===== config.mk =====
export PLATFORM = asap7
export DESIGN_NAME = mem_access_flat
export DESIGN_NICKNAME = d
export VERILOG_FILES = /design/src/rtl/mspu_pkg.sv /design/src/rtl/mem_access_if.sv /design/src/rtl/mem_access_load_align.sv /design/src/rtl/mem_access.sv /design/src/flat_wrapper.sv
export SDC_FILE = /design/constraint.sdc
export NUM_CORES = 1
export LEC_CHECK = 0
export BUFFER_PORTS_ARGS = -buffer_cell BUFx2_ASAP7_75t_R
export CAP_MARGIN = 20
export CORE_ASPECT_RATIO = 1.1
export CORE_UTILIZATION = 61
export CORNER = BC
export CTS_BUF_LIST = BUFx16f_ASAP7_75t_R
export CTS_CLUSTER_SIZE = 40
export DETAILED_ROUTE_END_ITERATION = 10
export PLACE_DENSITY = 0.9
export SLEW_MARGIN = 10
export SYNTH_ARGS = -nofsm -noshare
export SYNTH_HDL_FRONTEND = slang
export SYNTH_SLANG_ARGS = --single-unit

===== constraint.sdc =====
# times in ps, capacitances in fF
create_clock -name clk -period 320 [get_ports clk]
set_input_delay 32 -clock clk [delete_from_list [all_inputs] [get_ports clk]]
set_output_delay 32 -clock clk [all_outputs]
set_load 1 [all_outputs]

===== src/rtl/mspu_pkg.sv =====
// Shared types and helpers for the memory-access stage: access size, FSM state,
// byte-lane steering and alignment checks.
package mspu_pkg;

  typedef enum logic [1:0] {
    MEM_BYTE = 2'd0,
    MEM_HALF = 2'd1,
    MEM_WORD = 2'd2
  } mem_size_t;

  typedef enum logic [1:0] {
    IDLE   = 2'd0,
    REQ    = 2'd1,
    WAIT_R = 2'd2
  } mem_state_t;

  // Encoding 3 is a word access as well
  function automatic mem_size_t decode_size(input logic [1:0] bytes);
    case (bytes)
      2'd0:    return MEM_BYTE;
      2'd1:    return MEM_HALF;
      default: return MEM_WORD;
    endcase
  endfunction

  function automatic logic [3:0] byte_enables(input mem_size_t size, input logic [1:0] a);
    case (size)
      MEM_BYTE: return 4'b0001 << a;
      MEM_HALF: return 4'b0011 << {a[1], 1'b0};
      default:  return 4'b1111;
    endcase
  endfunction

  function automatic logic [31:0] store_lanes(input mem_size_t size, input logic [31:0] w);
    case (size)
      MEM_BYTE: return {4{w[7:0]}};
      MEM_HALF: return {2{w[15:0]}};
      default:  return w;
    endcase
  endfunction

  function automatic logic is_misaligned(input mem_size_t size, input logic [1:0] a);
    return ((size == MEM_HALF) && a[0]) || ((size == MEM_WORD) && (a != 2'd0));
  endfunction

endpackage


===== src/rtl/mem_access_if.sv =====
// Single-outstanding request/grant/response data-memory port.
interface mem_access_if;
  logic        dmem_req;
  logic [31:0] dmem_addr;
  logic        dmem_we;
  logic [3:0]  dmem_be;
  logic [31:0] dmem_wdata;
  logic        dmem_gnt;
  logic        dmem_rvalid;
  logic [31:0] dmem_rdata;

  modport master (
    output dmem_req, dmem_addr, dmem_we, dmem_be, dmem_wdata,
    input  dmem_gnt, dmem_rvalid, dmem_rdata
  );

  modport slave (
    input  dmem_req, dmem_addr, dmem_we, dmem_be, dmem_wdata,
    output dmem_gnt, dmem_rvalid, dmem_rdata
  );
endinterface


===== src/rtl/mem_access_load_align.sv =====
// load_align: picks the addressed byte/half out of a read word and sign- or
// zero-extends it. Purely combinational so uncached paths can reuse it.
module load_align
  import mspu_pkg::*;
(
  input  logic [31:0] rdata,
  input  logic [1:0]  addr_lo,
  input  mem_size_t   size,
  input  logic        uns,
  output logic [31:0] result
);

  logic [31:0] shifted;

  always_comb begin
    shifted = rdata;
    result  = rdata;
    case (size)
      MEM_BYTE: begin
        shifted = rdata >> {addr_lo, 3'b000};
        result  = {{24{~uns & shifted[7]}}, shifted[7:0]};
      end
      MEM_HALF: begin
        shifted = rdata >> {addr_lo[1], 4'b0000};
        result  = {{16{~uns & shifted[15]}}, shifted[15:0]};
      end
      default: result = shifted;
    endcase
  end

endmodule


===== src/rtl/mem_access.sv =====
// mem_access: load/store stage with byte-lane steering, load alignment and one
// registered write-back beat per instruction. Optional MSPU_MISALIGN_TRAP_EN.
module mem_access
  import mspu_pkg::*;
(
  input  logic               clk,
  input  logic               reset,
  input  logic               run,
  input  logic               valid_in,
  input  logic [31:0]        alu_result,
  input  logic               mem_to_reg_in,
  input  logic [1:0]         bytes_in,
  input  logic               unsigned_in,
  input  logic [31:0]        wdata_in,
  input  logic               we_in,
  input  logic               re_in,
  input  logic [4:0]         rd_in,
  input  logic               reg_we_in,
  output logic               stall,
  mem_access_if.master       dmem,
  output logic               wb_valid,
  output logic [4:0]         wb_rd,
  output logic               wb_we,
  output logic [31:0]        wb_data,
  output logic               misalign_err
);

  mem_state_t  state_q, state_d;

  // Instruction captured at acceptance
  logic [31:0] addr_q, addr_d;
  mem_size_t   size_q, size_d;
  logic        uns_q, uns_d;
  logic        m2r_q, m2r_d;
  logic [4:0]  rd_q, rd_d;
  logic        regwe_q, regwe_d;
  logic        store_q, store_d;

  logic        req_q, req_d;
  logic [31:0] daddr_q, daddr_d;
  logic        dwe_q, dwe_d;
  logic [3:0]  be_q, be_d;
  logic [31:0] dwdata_q, dwdata_d;
  logic        wb_valid_q, wb_valid_d;
  logic [4:0]  wb_rd_q, wb_rd_d;
  logic        wb_we_q, wb_we_d;
  logic [31:0] wb_data_q, wb_data_d;
  logic        misalign_q, misalign_d;

  mem_size_t   size_in;
  logic        accept, is_mem, misalign_in;
  logic [31:0] aligned, load_wb;

  assign size_in = decode_size(bytes_in);
  assign accept  = (state_q == IDLE) && run && valid_in;
  assign is_mem  = we_in | re_in;

`ifdef MSPU_MISALIGN_TRAP_EN
  assign misalign_in = is_mem && is_misaligned(size_in, alu_result[1:0]);
`else
  assign misalign_in = 1'b0;
`endif

  load_align u_load_align (
    .rdata   (dmem.dmem_rdata),
    .addr_lo (addr_q[1:0]),
    .size    (size_q),
    .uns     (uns_q),
    .result  (aligned)
  );

  assign load_wb = m2r_q ? aligned : addr_q;

  always_comb begin
    state_d    = state_q;
    addr_d     = addr_q;
    size_d     = size_q;
    uns_d      = uns_q;
    m2r_d      = m2r_q;
    rd_d       = rd_q;
    regwe_d    = regwe_q;
    store_d    = store_q;
    req_d      = req_q;
    daddr_d    = daddr_q;
    dwe_d      = dwe_q;
    be_d       = be_q;
    dwdata_d   = dwdata_q;
    wb_valid_d = 1'b0;
    wb_rd_d    = wb_rd_q;
    wb_we_d    = wb_we_q;
    wb_data_d  = wb_data_q;
    misalign_d = 1'b0;

    case (state_q)
      IDLE: begin
        if (accept) begin
          addr_d  = alu_result;
          size_d  = size_in;
          uns_d   = unsigned_in;
          m2r_d   = mem_to_reg_in;
          rd_d    = rd_in;
          regwe_d = reg_we_in;
          store_d = we_in;
          if (!is_mem || misalign_in) begin
            // Completes without touching the bus; a trapped access never writes rd
            wb_valid_d = 1'b1;
            wb_rd_d    = rd_in;
            wb_we_d    = reg_we_in & ~misalign_in;
            wb_data_d  = alu_result;
            misalign_d = misalign_in;
          end else begin
            state_d  = REQ;
            req_d    = 1'b1;
            daddr_d  = {alu_result[31:2], 2'b00};
            dwe_d    = we_in;
            be_d     = byte_enables(size_in, alu_result[1:0]);
            dwdata_d = store_lanes(size_in, wdata_in);
          end
        end
      end
      REQ: begin
        if (dmem.dmem_gnt) begin
          req_d = 1'b0;
          if (store_q) begin
            state_d    = IDLE;
            wb_valid_d = 1'b1;
            wb_rd_d    = rd_q;
            wb_we_d    = regwe_q;
            wb_data_d  = addr_q;
          end else if (dmem.dmem_rvalid) begin
            state_d    = IDLE;
            wb_valid_d = 1'b1;
            wb_rd_d    = rd_q;
            wb_we_d    = regwe_q;
            wb_data_d  = load_wb;
          end else begin
            state_d = WAIT_R;
          end
        end
      end
      WAIT_R: begin
        if (dmem.dmem_rvalid) begin
          state_d    = IDLE;
          wb_valid_d = 1'b1;
          wb_rd_d    = rd_q;
          wb_we_d    = regwe_q;
          wb_data_d  = load_wb;
        end
      end
      default: state_d = IDLE;
    endcase
  end

  always_ff @(posedge clk) begin
    if (reset) begin
      state_q    <= IDLE;
      req_q      <= 1'b0;
      daddr_q    <= '0;
      dwe_q      <= 1'b0;
      be_q       <= '0;
      dwdata_q   <= '0;
      wb_valid_q <= 1'b0;
      wb_rd_q    <= '0;
      wb_we_q    <= 1'b0;
      wb_data_q  <= '0;
      misalign_q <= 1'b0;
    end else begin
      state_q    <= state_d;
      req_q      <= req_d;
      daddr_q    <= daddr_d;
      dwe_q      <= dwe_d;
      be_q       <= be_d;
      dwdata_q   <= dwdata_d;
      wb_valid_q <= wb_valid_d;
      wb_rd_q    <= wb_rd_d;
      wb_we_q    <= wb_we_d;
      wb_data_q  <= wb_data_d;
      misalign_q <= misalign_d;
    end
    addr_q  <= addr_d;
    size_q  <= size_d;
    uns_q   <= uns_d;
    m2r_q   <= m2r_d;
    rd_q    <= rd_d;
    regwe_q <= regwe_d;
    store_q <= store_d;
  end

  assign stall           = (state_q != IDLE);
  assign dmem.dmem_req   = req_q;
  assign dmem.dmem_addr  = daddr_q;
  assign dmem.dmem_we    = dwe_q;
  assign dmem.dmem_be    = be_q;
  assign dmem.dmem_wdata = dwdata_q;
  assign wb_valid        = wb_valid_q;
  assign wb_rd           = wb_rd_q;
  assign wb_we           = wb_we_q;
  assign wb_data         = wb_data_q;
  assign misalign_err    = misalign_q;

endmodule


===== src/flat_wrapper.sv =====
// flat-port wrapper written by rule: the top's interface ports become plain ports
module mem_access_flat import mspu_pkg::*;
  (clk, reset, run, valid_in, alu_result, mem_to_reg_in, bytes_in, unsigned_in, wdata_in, we_in, re_in, rd_in, reg_we_in, stall, wb_valid, wb_rd, wb_we, wb_data, misalign_err, dmem_dmem_req, dmem_dmem_addr, dmem_dmem_we, dmem_dmem_be, dmem_dmem_wdata, dmem_dmem_gnt, dmem_dmem_rvalid, dmem_dmem_rdata);
  mem_access_if dmem_i ();
  input  logic clk;
  input  logic reset;
  input  logic run;
  input  logic valid_in;
  input  logic [31:0] alu_result;
  input  logic mem_to_reg_in;
  input  logic [1:0] bytes_in;
  input  logic unsigned_in;
  input  logic [31:0] wdata_in;
  input  logic we_in;
  input  logic re_in;
  input  logic [4:0] rd_in;
  input  logic reg_we_in;
  output logic stall;
  output logic wb_valid;
  output logic [4:0] wb_rd;
  output logic wb_we;
  output logic [31:0] wb_data;
  output logic misalign_err;
  output wire logic [$bits(dmem_i.dmem_req)-1:0] dmem_dmem_req;
  output wire logic [$bits(dmem_i.dmem_addr)-1:0] dmem_dmem_addr;
  output wire logic [$bits(dmem_i.dmem_we)-1:0] dmem_dmem_we;
  output wire logic [$bits(dmem_i.dmem_be)-1:0] dmem_dmem_be;
  output wire logic [$bits(dmem_i.dmem_wdata)-1:0] dmem_dmem_wdata;
  input wire logic [$bits(dmem_i.dmem_gnt)-1:0] dmem_dmem_gnt;
  input wire logic [$bits(dmem_i.dmem_rvalid)-1:0] dmem_dmem_rvalid;
  input wire logic [$bits(dmem_i.dmem_rdata)-1:0] dmem_dmem_rdata;
  assign dmem_dmem_req = dmem_i.dmem_req;
  assign dmem_dmem_addr = dmem_i.dmem_addr;
  assign dmem_dmem_we = dmem_i.dmem_we;
  assign dmem_dmem_be = dmem_i.dmem_be;
  assign dmem_dmem_wdata = dmem_i.dmem_wdata;
  assign dmem_i.dmem_gnt = dmem_dmem_gnt;
  assign dmem_i.dmem_rvalid = dmem_dmem_rvalid;
  assign dmem_i.dmem_rdata = dmem_dmem_rdata;
  mem_access u_core (.clk(clk), .reset(reset), .run(run), .valid_in(valid_in), .alu_result(alu_result), .mem_to_reg_in(mem_to_reg_in), .bytes_in(bytes_in), .unsigned_in(unsigned_in), .wdata_in(wdata_in), .we_in(we_in), .re_in(re_in), .rd_in(rd_in), .reg_we_in(reg_we_in), .stall(stall), .dmem(dmem_i), .wb_valid(wb_valid), .wb_rd(wb_rd), .wb_we(wb_we), .wb_data(wb_data), .misalign_err(misalign_err));
endmodule

* Word-level counts from Yosys, hierarchy flattened
Cells that the tools add are included.
** Storage, ports and cells
- Bits in registers :: 152
- Bits of input ports :: 114
- Output and inout bits :: 111
- Logic and storage cells :: 89
** Cells by class
- Equality and inequality tests :: 10
- Shift-type cells :: 4
- Muxes and demuxes :: 40
- Bitwise gates (word level) :: 4
- Reduce and logical (&&, ||, !) cells :: 14
** Operators with widths (number)
- 32-bit 2-to-1 mux :: 6
- 32-bit case mux with 2 select lines :: 2
- 32-bit case mux with 3 select lines :: 1
- 32-bit by 5-bit right shift with 16-bit output :: 1
- 32-bit by 5-bit right shift with 8-bit output :: 1
- 5-bit 2-to-1 mux :: 5
- 5-bit case mux with 3 select lines :: 1
- 1-bit 2-to-1 mux :: 13
- 2-bit 2-to-1 mux :: 6
- 4-bit AND reduction :: 3
- 2-bit by 1-bit == test with 1-bit output (second input constant) :: 4
- 2-bit zero test :: 4
- 4-bit case mux with 2 select lines :: 1
- 2-bit != test (second input constant) :: 3
- 1-bit case mux with 3 select lines :: 2
- 2-bit case mux with 3 select lines :: 1
- 2-bit by 1-bit != test with 1-bit output (second input constant) :: 2
- 2-bit case mux with 2 select lines :: 1
- 2-bit nonzero test :: 2
- 1-bit by 2-bit left shift with 4-bit output (first input constant) :: 1
- 2-bit by 2-bit left shift with 4-bit output (first input constant) :: 1
- 3-bit AND reduction :: 1
- 3-bit nonzero test :: 1
- 1-bit bitwise AND :: 2
- 6 further kinds :: 7

* Longest topological paths before layout
Gate-level depths: netlist (run 1).
- Depth in word-level cells :: 8
- Depth in mapped cells :: 8
- Mapped depth without buffers :: 5

* Hierarchy
A second synthesis (run 1) with hierarchy kept.
** Unflattened totals
- Cells, all modules :: 1092
- Area total of the unflattened synthesis :: 134.223 sq um
** By module, submodules not included
- mem_access :: times used 1, cells each 993, area each 124.017 sq um, sequential area each 44.323 sq um
- load_align :: times used 1, cells each 99, area each 10.206 sq um, sequential area each 0.000 sq um

* Least setup slack after synthesis (run 1)
No wires, ideal clock.
- Path kind :: reg2reg
- Start :: register u_core.state_q[1]
- End :: register u_core.dwe_q, in the netlist u_core.dmem.dmem_we
- Setup time :: 15.3 ps
- Arrival time :: 195.0 ps
- Required time :: 304.7 ps
- Slack :: 109.7 ps
- Cell stages (with the launch flop) :: 8
- Buffers on the path :: 2
- Clock period less this slack :: 210.3 ps
- Cells stage by stage :: DFFHQNx1 BUFx4f INVx2 AOI211x1 NOR3x1 BUFx3 OA21x2 NOR2x2
** On the way
- Cells in the longest elaborated chain, start to end :: 4
** RTL lines
- from (decl) :: line mem_access.sv:28 : mem_state_t state_q, state_d;
- from (signal assigned) :: line mem_access.sv:168 : state_q <= state_d;
- 2-bit zero test * :: line mem_access.sv:55, mem_access.sv:94
- 1-bit logical AND (2 in a row) :: line mem_access.sv:55 : assign accept = (state_q == IDLE) && run && valid_in;
- 3-bit AND reduction (no line) *
- to (signal assigned) :: line mem_access.sv:171 : dwe_q <= dwe_d;
- to (decl) :: line mem_access.sv:41 : logic dwe_q, dwe_d;
Mark *: on every way between the ends. The rest lies on a longest branch, timed or not.
A chain may end at the register's enable or synchronous reset.

* Worst setup path after layout (run 1)
- Start :: register u_core.state_q[0]
- End :: register u_core.wb_data_q[16], in the netlist u_core.wb_data[16]
** On the way
- Cells in the longest elaborated chain, start to end :: 5
- Elaborated cells on any way between the ends :: 11
- Those cells by class :: eq/ne: 5; mux: 1; reduce/logical: 5
** RTL lines
- 2-bit zero test :: line mem_access.sv:55, mem_access.sv:94
- 1-bit logical AND (2 in a row) :: line mem_access.sv:55
- 2-bit by 1-bit != test with 1-bit output (no line)
- 4-bit AND reduction (no line)
- to (signal assigned) :: line mem_access.sv:177 : wb_data_q <= wb_data_d;
- to (decl) :: line mem_access.sv:47 : logic [31:0] wb_data_q, wb_data_d;
Parallel ways exist; a longest one is shown, timed or not.

==> results of run 1 <==
[worst register-to-register path, delay by kind of cell (launching register included)]
kind | cells | stage delay (ps)
compound gates | 3 | 110
buf+inv | 2 | 72
flops | 1 | 46
simple gates | 2 | 52
[power groups by stage]
stage / clock, mW / combinational (mW) / sequential, mW
6_report: 1.02 / 0.678 / 0.918
5_1_grt: 1.05 / 0.702 / 0.921
4_1_cts: 1.02 / 0.671 / 0.917
3_5_place_dp: 0 / 0.665 / 0.934
3_3_place_gp: 0 / 0.657 / 0.933
2_1_floorplan: 0 / 0.553 / 0.915
[synthesized netlist by cell type (3+ instances only)]
| cell type | instances | share of area |
|---|---|---|
| AOI21x1 | 44 | 0.036 |
| OR2x2 | 42 | 0.026 |
| BUFx2 | 94 | 0.049 |
| AND2x2 | 56 | 0.035 |
| NOR2x1 | 50 | 0.031 |
| INVx2 | 3 | 0.0012 |
| OR3x1 | 34 | 0.021 |
| AO221x1 | 7 | 0.0072 |
| INVx1 | 145 | 0.045 |
| OA21x2 | 78 | 0.056 |
| AO211x2 | 3 | 0.0050 |
| AND4x1 | 13 | 0.0094 |
| OA211x2 | 114 | 0.094 |
| AO32x1 | 6 | 0.0050 |
| AO22x1 | 5 | 0.0046 |
| AND3x1 | 30 | 0.019 |
| OR5x1 | 3 | 0.0025 |
| BUFx6f | 8 | 0.0083 |
| BUFx3 | 10 | 0.0062 |
| AOI211x1 | 17 | 0.021 |
| AO21x1 | 195 | 0.12 |
| AOI221x1 | 5 | 0.0072 |
| NAND2x1 | 66 | 0.041 |
| OR4x1 | 7 | 0.0051 |
| DFFHQNx1 | 152 | 0.31 |
| OAI21x1 | 5 | 0.0041 |
| AOI22x1 | 16 | 0.017 |
[kinds of logic after synthesis]
| kind of cell | after synthesis | synth area share |
|---|---|---|
| buffers and inverters | 261 | 0.1099 |
| and+or+nand+nor | 304 | 0.1934 |
| AOI/OAI and AO/OA | 498 | 0.3826 |
| DFF | 152 | 0.3138 |
| other | 1 | 0.0003097 |
[flip-flops by register name (all words and copies together) (netlist names), 2 cells and up]
register,flops
u_core.addr_q,32
u_core.dmem.dmem_addr,30
u_core.dmem.dmem_be,4
u_core.dmem.dmem_wdata,32
u_core.rd_q,5
u_core.size_q,2
u_core.state_q,2
u_core.wb_data,32
u_core.wb_rd,5
[routing by layer]
| metal | global-route usage | up-vias | part of all wire | routed length (um) |
|---|---|---|---|---|
| M1 | - | 4533 | - | - |
| M2 | 0.3095 | 6313 | 0.30 | 1088 |
| M3 | 0.3096 | 1019 | 0.51 | 1862 |
| M4 | 0.03105 | 197 | 0.13 | 455 |
| M5 | 0.05905 | 0 | 0.061 | 221 |
| M6 | 0 | 0 | 0 | 0 |
| M7 | 0 | - | 0 | 0 |
[placed cells by master, fill, tap and decap left out, drive strengths merged]
master / instances
BUF: 281
AO21: 195
INV: 155
DFFHQN: 152
OA211: 114
OA21: 78
NAND2: 66
AND2: 56
NOR2: 51
AOI21: 44
OR2: 42
OR3: 34
AND3: 30
AOI211: 17
AOI22: 16
AND4: 13
OR4: 7
AO221: 7
AO32: 6
OAI21: 5
AOI221: 5
AO22: 5
AO211: 3
OR5: 3
TIELO: 3
CKINVDC: 2
NOR3: 2
OA221: 1
OA22: 1
OA31: 1
[worst max path at each step]
| stage | start | end | slack [ps] |
|---|---|---|---|
| floorplan | u_core.state_q[1]$_SDFFE_PP0P_ | u_core.dmem.dmem_we$_SDFFE_PP0P_ | 110 |
| global placement | u_core.state_q[0]$_SDFFE_PP0P_ | u_core.wb_data[21]$_SDFFE_PP0P_ | 48 |
| detailed placement | u_core.state_q[0]$_SDFFE_PP0P_ | u_core.wb_data[21]$_SDFFE_PP0P_ | 45 |
| CTS | u_core.state_q[0]$_SDFFE_PP0P_ | u_core.wb_data[21]$_SDFFE_PP0P_ | 39 |
| global route | u_core.state_q[0]$_SDFFE_PP0P_ | u_core.wb_data[21]$_SDFFE_PP0P_ | 16 |
| finish | u_core.state_q[0]$_SDFFE_PP0P_ | u_core.wb_data[16]$_SDFFE_PP0P_ | 28 |
[layout make-up]
class                      instances  area share
sequential                       152      0.2708
inverter                         148     0.03989
tie                                3   0.0008014
clock buffer                      23     0.04505
clock inverter                     9    0.007034
timing repair buffer             258      0.1189
multi-input combinational        802      0.4969
tap                              116     0.02066
[per-stage QoR]
step	hold slack, ps	total power [mW]	utilization	setup slack [ps]	std cells
after floorplan	35.58	1.468	-	109.7	1218
after global placement	46.47	1.590	0.6823	48.12	1471
after detailed placement	47.25	1.600	0.6823	44.81	1471
after CTS	0.3171	2.614	0.7225	39.24	1511
after global routing	0.1068	2.671	0.7225	16.10	1511
final	1.489	2.620	0.7225	27.54	1511
==> metrics.csv, run 1 <==
stage,metric,value,unit
drt,Residual DRC,0,
global_route,"Remaining Overflow, GRT",0,
cells_and_area,multi-input logic area,81.37,sq um
timing,final setup violation count,0,
die,die span in x,16.51,um
clock_network,CTS tree,done,
clock_network,Num CTS Buffers,17,
clock_network,htree depth,4,
timing,FMAX,3.419,GHz
timing,relative slew slack,0.5655,
global_route,vias in the first global route,11080,
drt,initial drt markers,372,
cells_and_area,fill count,1091,
place,post-DP HPWL,2584,um
hold_path,min-delay src,alu_result[12],
die,Die Y,17.96,um
synthesis,predominant post-synthesis flop cell,DFFHQNx1,
power,Sw Share,0.2957,
die,Starting Density,0.6232,
drt,Vias,12060,
synthesis,register area share after synthesis,0.3138,
timing,Worst-Margin Slew,139.0,ps
setup_path,"Buf+Inv Stages, Crit Path",2,
clock_network,Post-CTS Hold Buffers,8,
setup_path,crit path max-delay cell type,OA211x2,
cells_and_area,sequential standard cell area,44.34,sq um
setup_path,CP endpoint kind,register,
power,pwr dens,16000,nW/um^2
die,core region area,226.6,sq um
hold_path,WHS Path Cells,2,
cells_and_area,synthesis-to-layout area growth,15.94,%
cells_and_area,nets@finish,1496,
clock_network,clock insertion delay at the later pin of the skew report,47,ps
setup_path,CP Cell Sequence,"BUFx6f, NAND2x1, OAI21x1, NOR2x1, BUFx3, OA211x2, AOI211x1",
setup_path,slowest cell delay on critical path,54,ps
setup_path,RR Startpoint,u_core.state_q[0]$_SDFFE_PP0P_,
clock_network,"Clk pin slew, worst setup/hold paths",11,ps
job,Max-Cap Viols,0,
drt,1st-pass router iterations,6,
synthesis,Mapped Area,141.2,sq um
power,Reg power frac,0.350,
drt,final WL,3627,um
hold_path,worst hold endpoint,u_core.addr_q[12]$_DFFE_PP_,
drt,final antenna-violating net count,0,
synthesis,async set-reset flop share out of synthesis,0,
setup_path,worst-case reg-to-reg path depth,7,
timing,Final Skew,4.659,ps
synthesis,Yosys warnings,1,
global_route,Tot GR Track Use,0.1458,
power,Internal Power,1.845,mW
setup_path,Required @ worst endpoint,353,ps
setup_path,startpoint class of the critical path,register,
place,IO Port Bufs,221,
global_route,first-pass GRT wire length,5544,um
timing,fin. max-slew vios,0,
drt,post-DR vias/cell,7.983,
power,Gate power share,0.259,
place,GP Congestion,0.5887,
setup_path,critical path's top delay family,compound AO/OA/AOI/OAI gates,
timing,period utilization,0.9139,
cells_and_area,Diodes inserted,0,
clock_network,CTS Root Buffer Type,BUFx16f,
clock_network,setup bufs post-CTS,0,
setup_path,Worst R2R Setup Slack,28,ps
global_route,largest net degree at the start of global routing,69,
synthesis,Yosys reg bits,152,
power,Peak supply drop,0.007616,V
place,DP Area,154.6,sq um
timing,fin crit period,292.5,ps
setup_path,Critical Path AT,325,ps
setup_path,Levels on crit path,7,
die,die area,296.5,sq um
cells_and_area,"Design Area, Final",163.7,sq um
setup_path,capture point of the worst reg-to-reg path,u_core.wb_data[16]$_SDFFE_PP0P_,
hold_path,HP Class,in2reg,
timing,RSZ-0062 raised after global routing,false,
power,leakage power,105.6,nW
power,sw power,0.7747,mW
die,row cnt,58,
power,Clk pwr share,0.391,
synthesis,syn avg cell area,0.1161,sq um
setup_path,WS Path Type,reg2reg,
synthesis,Netlist cell types,35,
drt,detailed-route wire length per cell,2.400,um
die,io pins,225,
synthesis,cells after synthesis,1216,
timing,setup_tns,0,ps
cells_and_area,share of cells above drive strength 1,0.4258,
clock_network,cts repair resizes,0,
timing,Final Hold Fails,0,
status,status,completed,
clock_network,maximum root-to-sink buffer count,2,
clock_network,clk sink count,152,
setup_path,Critical Path Fanout Max,68,
Power figures use the tool's default switching activity.
==> inputs of run 2 (changes only) <==
Settings changed: CORE_UTILIZATION 61 to 45, PLACE_DENSITY 0.9 to 0.71.
==> run 2 against run 1 <==
Combinational power up 0.9%. Design area up 1.0%. Global-route usage decreased by 2.9 points. Maximum frequency grew 3.8%. Critical path type unchanged. Critical endpoint is now u_core.wb_data[21]$_SDFFE_PP0P_.
==> metrics.csv, run 2 (synthesis gave the netlist of run 1 again) <==
stage,metric,value,unit,change
timing,FMAX,3.551,GHz,+3.8%
setup_path,Required @ worst endpoint,352,ps,about the same
timing,setup_tns,0,ps,unchanged
clock_network,maximum root-to-sink buffer count,2,,unchanged
die,io pins,225,,unchanged
die,row cnt,68,,+17%
clock_network,cts repair resizes,0,,unchanged
setup_path,startpoint class of the critical path,register,,
global_route,GRT Max-Usage Layer,M2,,
timing,Final Hold Fails,0,,unchanged
setup_path,slowest cell delay on critical path,64,ps,+10 ps
status,status,completed,,
clock_network,CTS Root Buffer Type,BUFx16f,,
timing,period utilization,0.8801,,-0.03387
place,post-DP HPWL,2801,um,+8.4%
cells_and_area,Diodes inserted,0,,unchanged
drt,Residual DRC,0,,unchanged
hold_path,HP Class,in2reg,,
timing,final setup violation count,0,,unchanged
setup_path,capture point of the worst reg-to-reg path,u_core.wb_data[21]$_SDFFE_PP0P_,,
global_route,Tot GR Track Use,0.1163,,-0.02950
drt,final antenna-violating net count,0,,unchanged
timing,Final Skew,8.223,ps,+3.563 ps
cells_and_area,"commonest non-fill, non-tap cells in the layout","252 x BUFx2, 195 x AO21x1, 151 x DFFHQNx1",,
global_route,"Remaining Overflow, GRT",0,,unchanged
drt,final WL,3772,um,+4.0%
setup_path,CP Launch Point,u_core.state_q[0]$_SDFFE_PP0P_,,
global_route,largest net degree at the start of global routing,64,,-7.2%
cells_and_area,share of cells above drive strength 1,0.4362,,+0.01042
power,Peak supply drop,0.006561,V,-14%
setup_path,Critical Path AT,314,ps,-12 ps
drt,1st-pass router iterations,4,,-2
place,IO Port Bufs,221,,unchanged
clock_network,htree depth,4,,unchanged
die,Die Y,20.58,um,+15%
global_route,vias in the first global route,10900,,-1.7%
setup_path,Crit path top cell by count,AOI211x1,,
timing,Worst-Margin Slew,114.2,ps,-24.82 ps
clock_network,"Clk pin slew, worst setup/hold paths",11,ps,about the same
setup_path,Worst R2R Setup Slack,38,ps,+11 ps
drt,post-DR vias/cell,7.592,,-4.9%
setup_path,RR Startpoint,u_core.state_q[0]$_SDFFE_PP0P_,,
clock_network,Post-CTS Hold Buffers,31,,+23
timing,RSZ-0062 raised after global routing,false,,
setup_path,Critical Path Fanout Max,19,,-72%
setup_path,WS Path Type,reg2reg,,
global_route,M3 usage,0.2434,,-0.06617
timing,setup ws final,38.38,ps,+10.84 ps
clock_network,CTS tree,done,,
cells_and_area,synthesis-to-layout area growth,17.11,%,
drt,detailed-route wire length per cell,2.426,um,+1.1%
drt,initial drt markers,296,,-20%
global_route,GR M4 Demand/Resource,0.02524,,-0.005807
timing,fin. max-slew vios,0,,unchanged
power,pwr dens,15200,nW/um^2,-5.0%
setup_path,worst-case reg-to-reg path depth,6,,-1
setup_path,CP Cell Sequence,"AND3x1, AOI211x1, NOR2x1, BUFx6f, OA211x2, AOI211x1",,
cells_and_area,nets@finish,1520,,+1.6%
place,DP Area,155.6,sq um,+0.62%
cells_and_area,Final Util,0.5347,,-0.1878
global_route,M2 Usage GRT,0.2458,,-0.06366
place,GP Congestion,0.5935,,+0.82%
timing,fin crit period,281.6,ps,-10.84 ps
place,DP Worst Slack,56.66,ps,+11.85 ps
setup_path,Worst Setup EP,u_core.wb_data[21]$_SDFFE_PP0P_,,
setup_path,crit path max-delay cell type,DFFHQNx2,,
power,leakage power,106.1,nW,+0.43%
global_route,first-pass GRT wire length,5767,um,+4.0%
drt,Vias,11810,,-2.1%
setup_path,CP endpoint kind,register,,
clock_network,clk sink count,152,,unchanged
die,die span in x,18.89,um,+14%
clock_network,Num CTS Buffers,17,,unchanged
die,core region area,309.3,sq um,+36%
die,die area,388.8,sq um,+31%
clock_network,clock insertion delay at the later pin of the skew report,50,ps,+3 ps
clock_network,setup bufs post-CTS,0,,unchanged
cells_and_area,"commonest non-fill, non-tap cell in the layout",BUFx2,,
cells_and_area,"Design Area, Final",165.4,sq um,+1.0%
job,Max-Cap Viols,0,,unchanged
timing,relative slew slack,0.6431,,+0.07755
die,Starting Density,0.4566,,-0.1666
==> run 2: how the worst min path moves through the flow <==
stage / start / endpoint / depth (start not counted) / slack (ps)
2_1_floorplan: alu_result[31] / u_core.addr_q[31]$_DFFE_PP_ / 1 / 36
3_3_place_gp: u_core.dmem.dmem_req$_SDFFE_PP0P_ / u_core.dmem.dmem_req$_SDFFE_PP0P_ / 2 / 46
3_5_place_dp: u_core.dmem.dmem_req$_SDFFE_PP0P_ / u_core.dmem.dmem_req$_SDFFE_PP0P_ / 2 / 47
4_1_cts: alu_result[25] / u_core.addr_q[25]$_DFFE_PP_ / 2 / 0.4
5_1_grt: alu_result[18] / u_core.addr_q[18]$_DFFE_PP_ / 2 / 1
6_report: alu_result[12] / u_core.addr_q[12]$_DFFE_PP_ / 2 / 3
==> run 2: power by group <==
part,internal (mW),switching (mW)
Clock,0.545,0.371
Sequential,0.837,0.0776
Combinational,0.345,0.339
Total,1.73,0.788
==> run 2: critical path: cells and delay by family (launching register included) <==
| kind | cells | cell delay, ps |
|---|---|---|
| compound gates | 3 | 80 |
| buf+inv | 1 | 33 |
| flops | 1 | 64 |
| simple gates | 2 | 76 |
==> run 2: routing by layer <==
| metal | share of wire | routed length, um |
|---|---|---|
| M2 | 0.34 | 1281 |
| M6 | 0.00053 | 2 |
| M4 | 0.092 | 348 |
| M3 | 0.50 | 1898 |
| M7 | 0 | 0 |
| M5 | 0.064 | 241 |
==> run 2: stage by stage <==
step,cells,total power [mW],hold slack (ps)
after detailed placement,1492,1.606,46.75
after CTS,1555,2.520,0.4230
after floorplan,1218,1.468,35.58
after global routing,1555,2.575,0.9550
final,1555,2.515,3.070
after global placement,1492,1.602,46.23
==> run 2: final cells by class <==
class / instances / area, sq um
multi-input cells: 802 / 81.37
flip-flops and latches: 152 / 44.34
tie cells: 3 / 0.1312
well taps: 136 / 3.966
clock inverters: 14 / 1.764
repair buffers: 282 / 21.52
fillers: 1640 / 143.9
clock buffers: 18 / 5.774
inverters: 148 / 6.532
==> inputs of run 3 (changes only) <==
Settings changed: REMOVE_ABC_BUFFERS set to 1.
==> run 3 against run 2 <==
Via count rose by 0.54%. Combinational power barely moved. Register-to-register slack improved by 13 ps. Sequential power barely moved. Clock power rose by 1%. Critical path depth fell by 1. Critical endpoint is now u_core.wb_data[26]$_SDFFE_PP0P_. Largest cell class unchanged.
==> metrics.csv, run 3 (synthesis gave the netlist of run 1 again) <==
stage,metric,value,unit,change
drt,final WL,3693,um,-2.1%
status,status,completed,,
timing,final setup violation count,0,,unchanged
place,GP Congestion,0.5714,,-3.7%
drt,initial drt markers,238,,-20%
cells_and_area,"commonest non-fill, non-tap cell in the layout",BUFx2,,
timing,Final Hold Fails,0,,unchanged
timing,Final Skew,8.716,ps,+0.4933 ps
global_route,first-pass GRT wire length,5652,um,-2.0%
drt,WL M2,1355,um,+5.8%
clock_network,"Clk pin slew, worst setup/hold paths",11,ps,about the same
clock_network,clk sink count,152,,unchanged
drt,detailed-route wire length per cell,2.386,um,-1.7%
drt,1st-pass router iterations,3,,-1
cells_and_area,nets@finish,1514,,-0.39%
hold_path,HP Class,in2reg,,
setup_path,Critical Path AT,301,ps,-13 ps
setup_path,CP Cell Sequence,"INVx2, AO211x2, AND4x1, NOR3x2, AOI211x1",,
global_route,largest net degree at the start of global routing,56,,-13%
place,IO Port Bufs,221,,unchanged
drt,Residual DRC,0,,unchanged
power,Power Total,2.529,mW,+0.57%
setup_path,crit path max-delay cell type,DFFHQNx1,,
setup_path,worst-case reg-to-reg path depth,5,,-1
setup_path,CP endpoint kind,register,,
drt,DR WL M4,501,um,+44%
job,Max-Cap Viols,0,,unchanged
power,Peak supply drop,0.007190,V,+9.6%
setup_path,Required @ worst endpoint,352,ps,about the same
global_route,"Remaining Overflow, GRT",0,,unchanged
clock_network,Post-CTS Hold Buffers,22,,-29%
timing,RSZ-0062 raised after global routing,false,,
die,Starting Density,0.4566,,unchanged
global_route,vias in the first global route,10760,,-1.3%
clock_network,maximum root-to-sink buffer count,2,,unchanged
hold_path,min-delay src,alu_result[25],,
setup_path,CP Launch Point,u_core.addr_q[1]$_DFFE_PP_,,
cells_and_area,synthesis-to-layout area growth,16.66,%,
drt,post-DR vias/cell,7.668,,+1.0%
cells_and_area,"Design Area, Final",164.8,sq um,-0.38%
die,Die Y,20.58,um,unchanged
timing,relative slew slack,0.4651,,-0.1780
place,post-DP HPWL,2580,um,-7.9%
clock_network,cts repair resizes,0,,unchanged
drt,final antenna-violating net count,0,,unchanged
drt,length of routed M3 wiring,1730,um,-8.9%
die,core region area,309.3,sq um,unchanged
drt,Top Layer Used,M6,,
setup_path,Worst R2R Setup Slack,52,ps,+13 ps
setup_path,Critical Path Fanout Max,19,,unchanged
die,row cnt,68,,unchanged
power,leakage power,105.8,nW,-0.24%
cells_and_area,share of cells above drive strength 1,0.4327,,-0.003503
timing,fin. max-slew vios,0,,unchanged
power,pwr dens,15350,nW/um^2,+0.95%
timing,period utilization,0.8385,,-0.04160
clock_network,Num CTS Buffers,17,,unchanged
hold_path,WHS Path Cells,2,,unchanged
die,die span in x,18.89,um,unchanged
clock_network,CTS tree,done,,
setup_path,RR Startpoint,u_core.addr_q[1]$_DFFE_PP_,,
clock_network,setup bufs post-CTS,0,,unchanged
timing,Worst-Margin Slew,171.2,ps,+56.95 ps
cells_and_area,Final Util,0.5327,,-0.002027
place,DP Area,155.6,sq um,about the same
cells_and_area,"commonest non-fill, non-tap cells in the layout","246 x BUFx2, 195 x AO21x1, 150 x DFFHQNx1",,
setup_path,capture point of the worst reg-to-reg path,u_core.wb_data[26]$_SDFFE_PP0P_,,
place,dpl cells,1492,,unchanged
clock_network,htree depth,4,,unchanged
setup_path,startpoint class of the critical path,register,,
clock_network,clock insertion delay at the later pin of the skew report,52,ps,+2 ps
hold_path,worst hold endpoint,u_core.addr_q[25]$_DFFE_PP_,,
die,io pins,225,,unchanged
drt,Vias,11870,,+0.54%
setup_path,slowest cell delay on critical path,73,ps,+9 ps
global_route,Tot GR Track Use,0.1131,,-0.003281
setup_path,WS Path Type,reg2reg,,
die,die area,388.8,sq um,unchanged
timing,FMAX,3.727,GHz,+5.0%
cells_and_area,Final Non-Filler Cells,1548,,-0.45%
cells_and_area,Diodes inserted,0,,unchanged
timing,fin crit period,268.3,ps,-13.31 ps
clock_network,CTS Root Buffer Type,BUFx16f,,
[run 3: layer usage]
metal  global-route usage  up-vias
M3                 0.2207      866
M4                0.04869      110
M2                 0.2547     6322
M1                      -     4568
M5                0.02804        4
M7                      0        -
M6                      0        0
[run 3: where the power goes]
part	internal, mW	total [mW]	switching [mW]
sequential	0.838	0.916	0.0786
clock	0.584	0.929	0.345
combinational	0.347	0.683	0.336
total	1.77	2.53	0.760
[run 3: metrics by stage]
step           hold slack (ps)  setup TNS [ps]  worst slack (ps)
2_1_floorplan            26.73          -34709            -299.5
3_3_place_gp             45.89               0             62.90
3_5_place_dp             46.10               0             60.81
4_1_cts                 0.9087               0             56.76
5_1_grt                0.04061               0             42.48
6_report                 1.204               0             51.69
[run 3: cell type report]
| cell class | count | area (sq um) |
|---|---|---|
| tie cells | 3 | 0.1312 |
| flip-flops and latches | 152 | 44.35 |
| clock buffers | 20 | 6.415 |
| clock inverters | 11 | 0.9769 |
| fillers | 1689 | 144.6 |
| repair buffers | 276 | 21.02 |
| well taps | 136 | 3.966 |
| multi-input cells | 802 | 81.37 |
| inverters | 148 | 6.532 |
[run 3: how the worst max path moves through the flow]
stage / to / slack (ps) / cells past startpoint
2_1_floorplan: u_core.dmem.dmem_addr[15]$_SDFFE_PP0P_ / -300 / 5
3_3_place_gp: u_core.dmem.dmem_addr[8]$_SDFFE_PP0P_ / 63 / 6
3_5_place_dp: u_core.dmem.dmem_addr[8]$_SDFFE_PP0P_ / 61 / 6
4_1_cts: u_core.wb_data[22]$_SDFFE_PP0P_ / 57 / 5
5_1_grt: u_core.wb_data[26]$_SDFFE_PP0P_ / 42 / 5
6_report: u_core.wb_data[26]$_SDFFE_PP0P_ / 52 / 5
[run 3: worst max-delay path: cells and delay by family (launching register included)]
family	cells	cell delay, ps
and+or+nand+nor	2	92
DFF	1	73
AOI/OAI and AO/OA	2	47
buffers and inverters	1	33
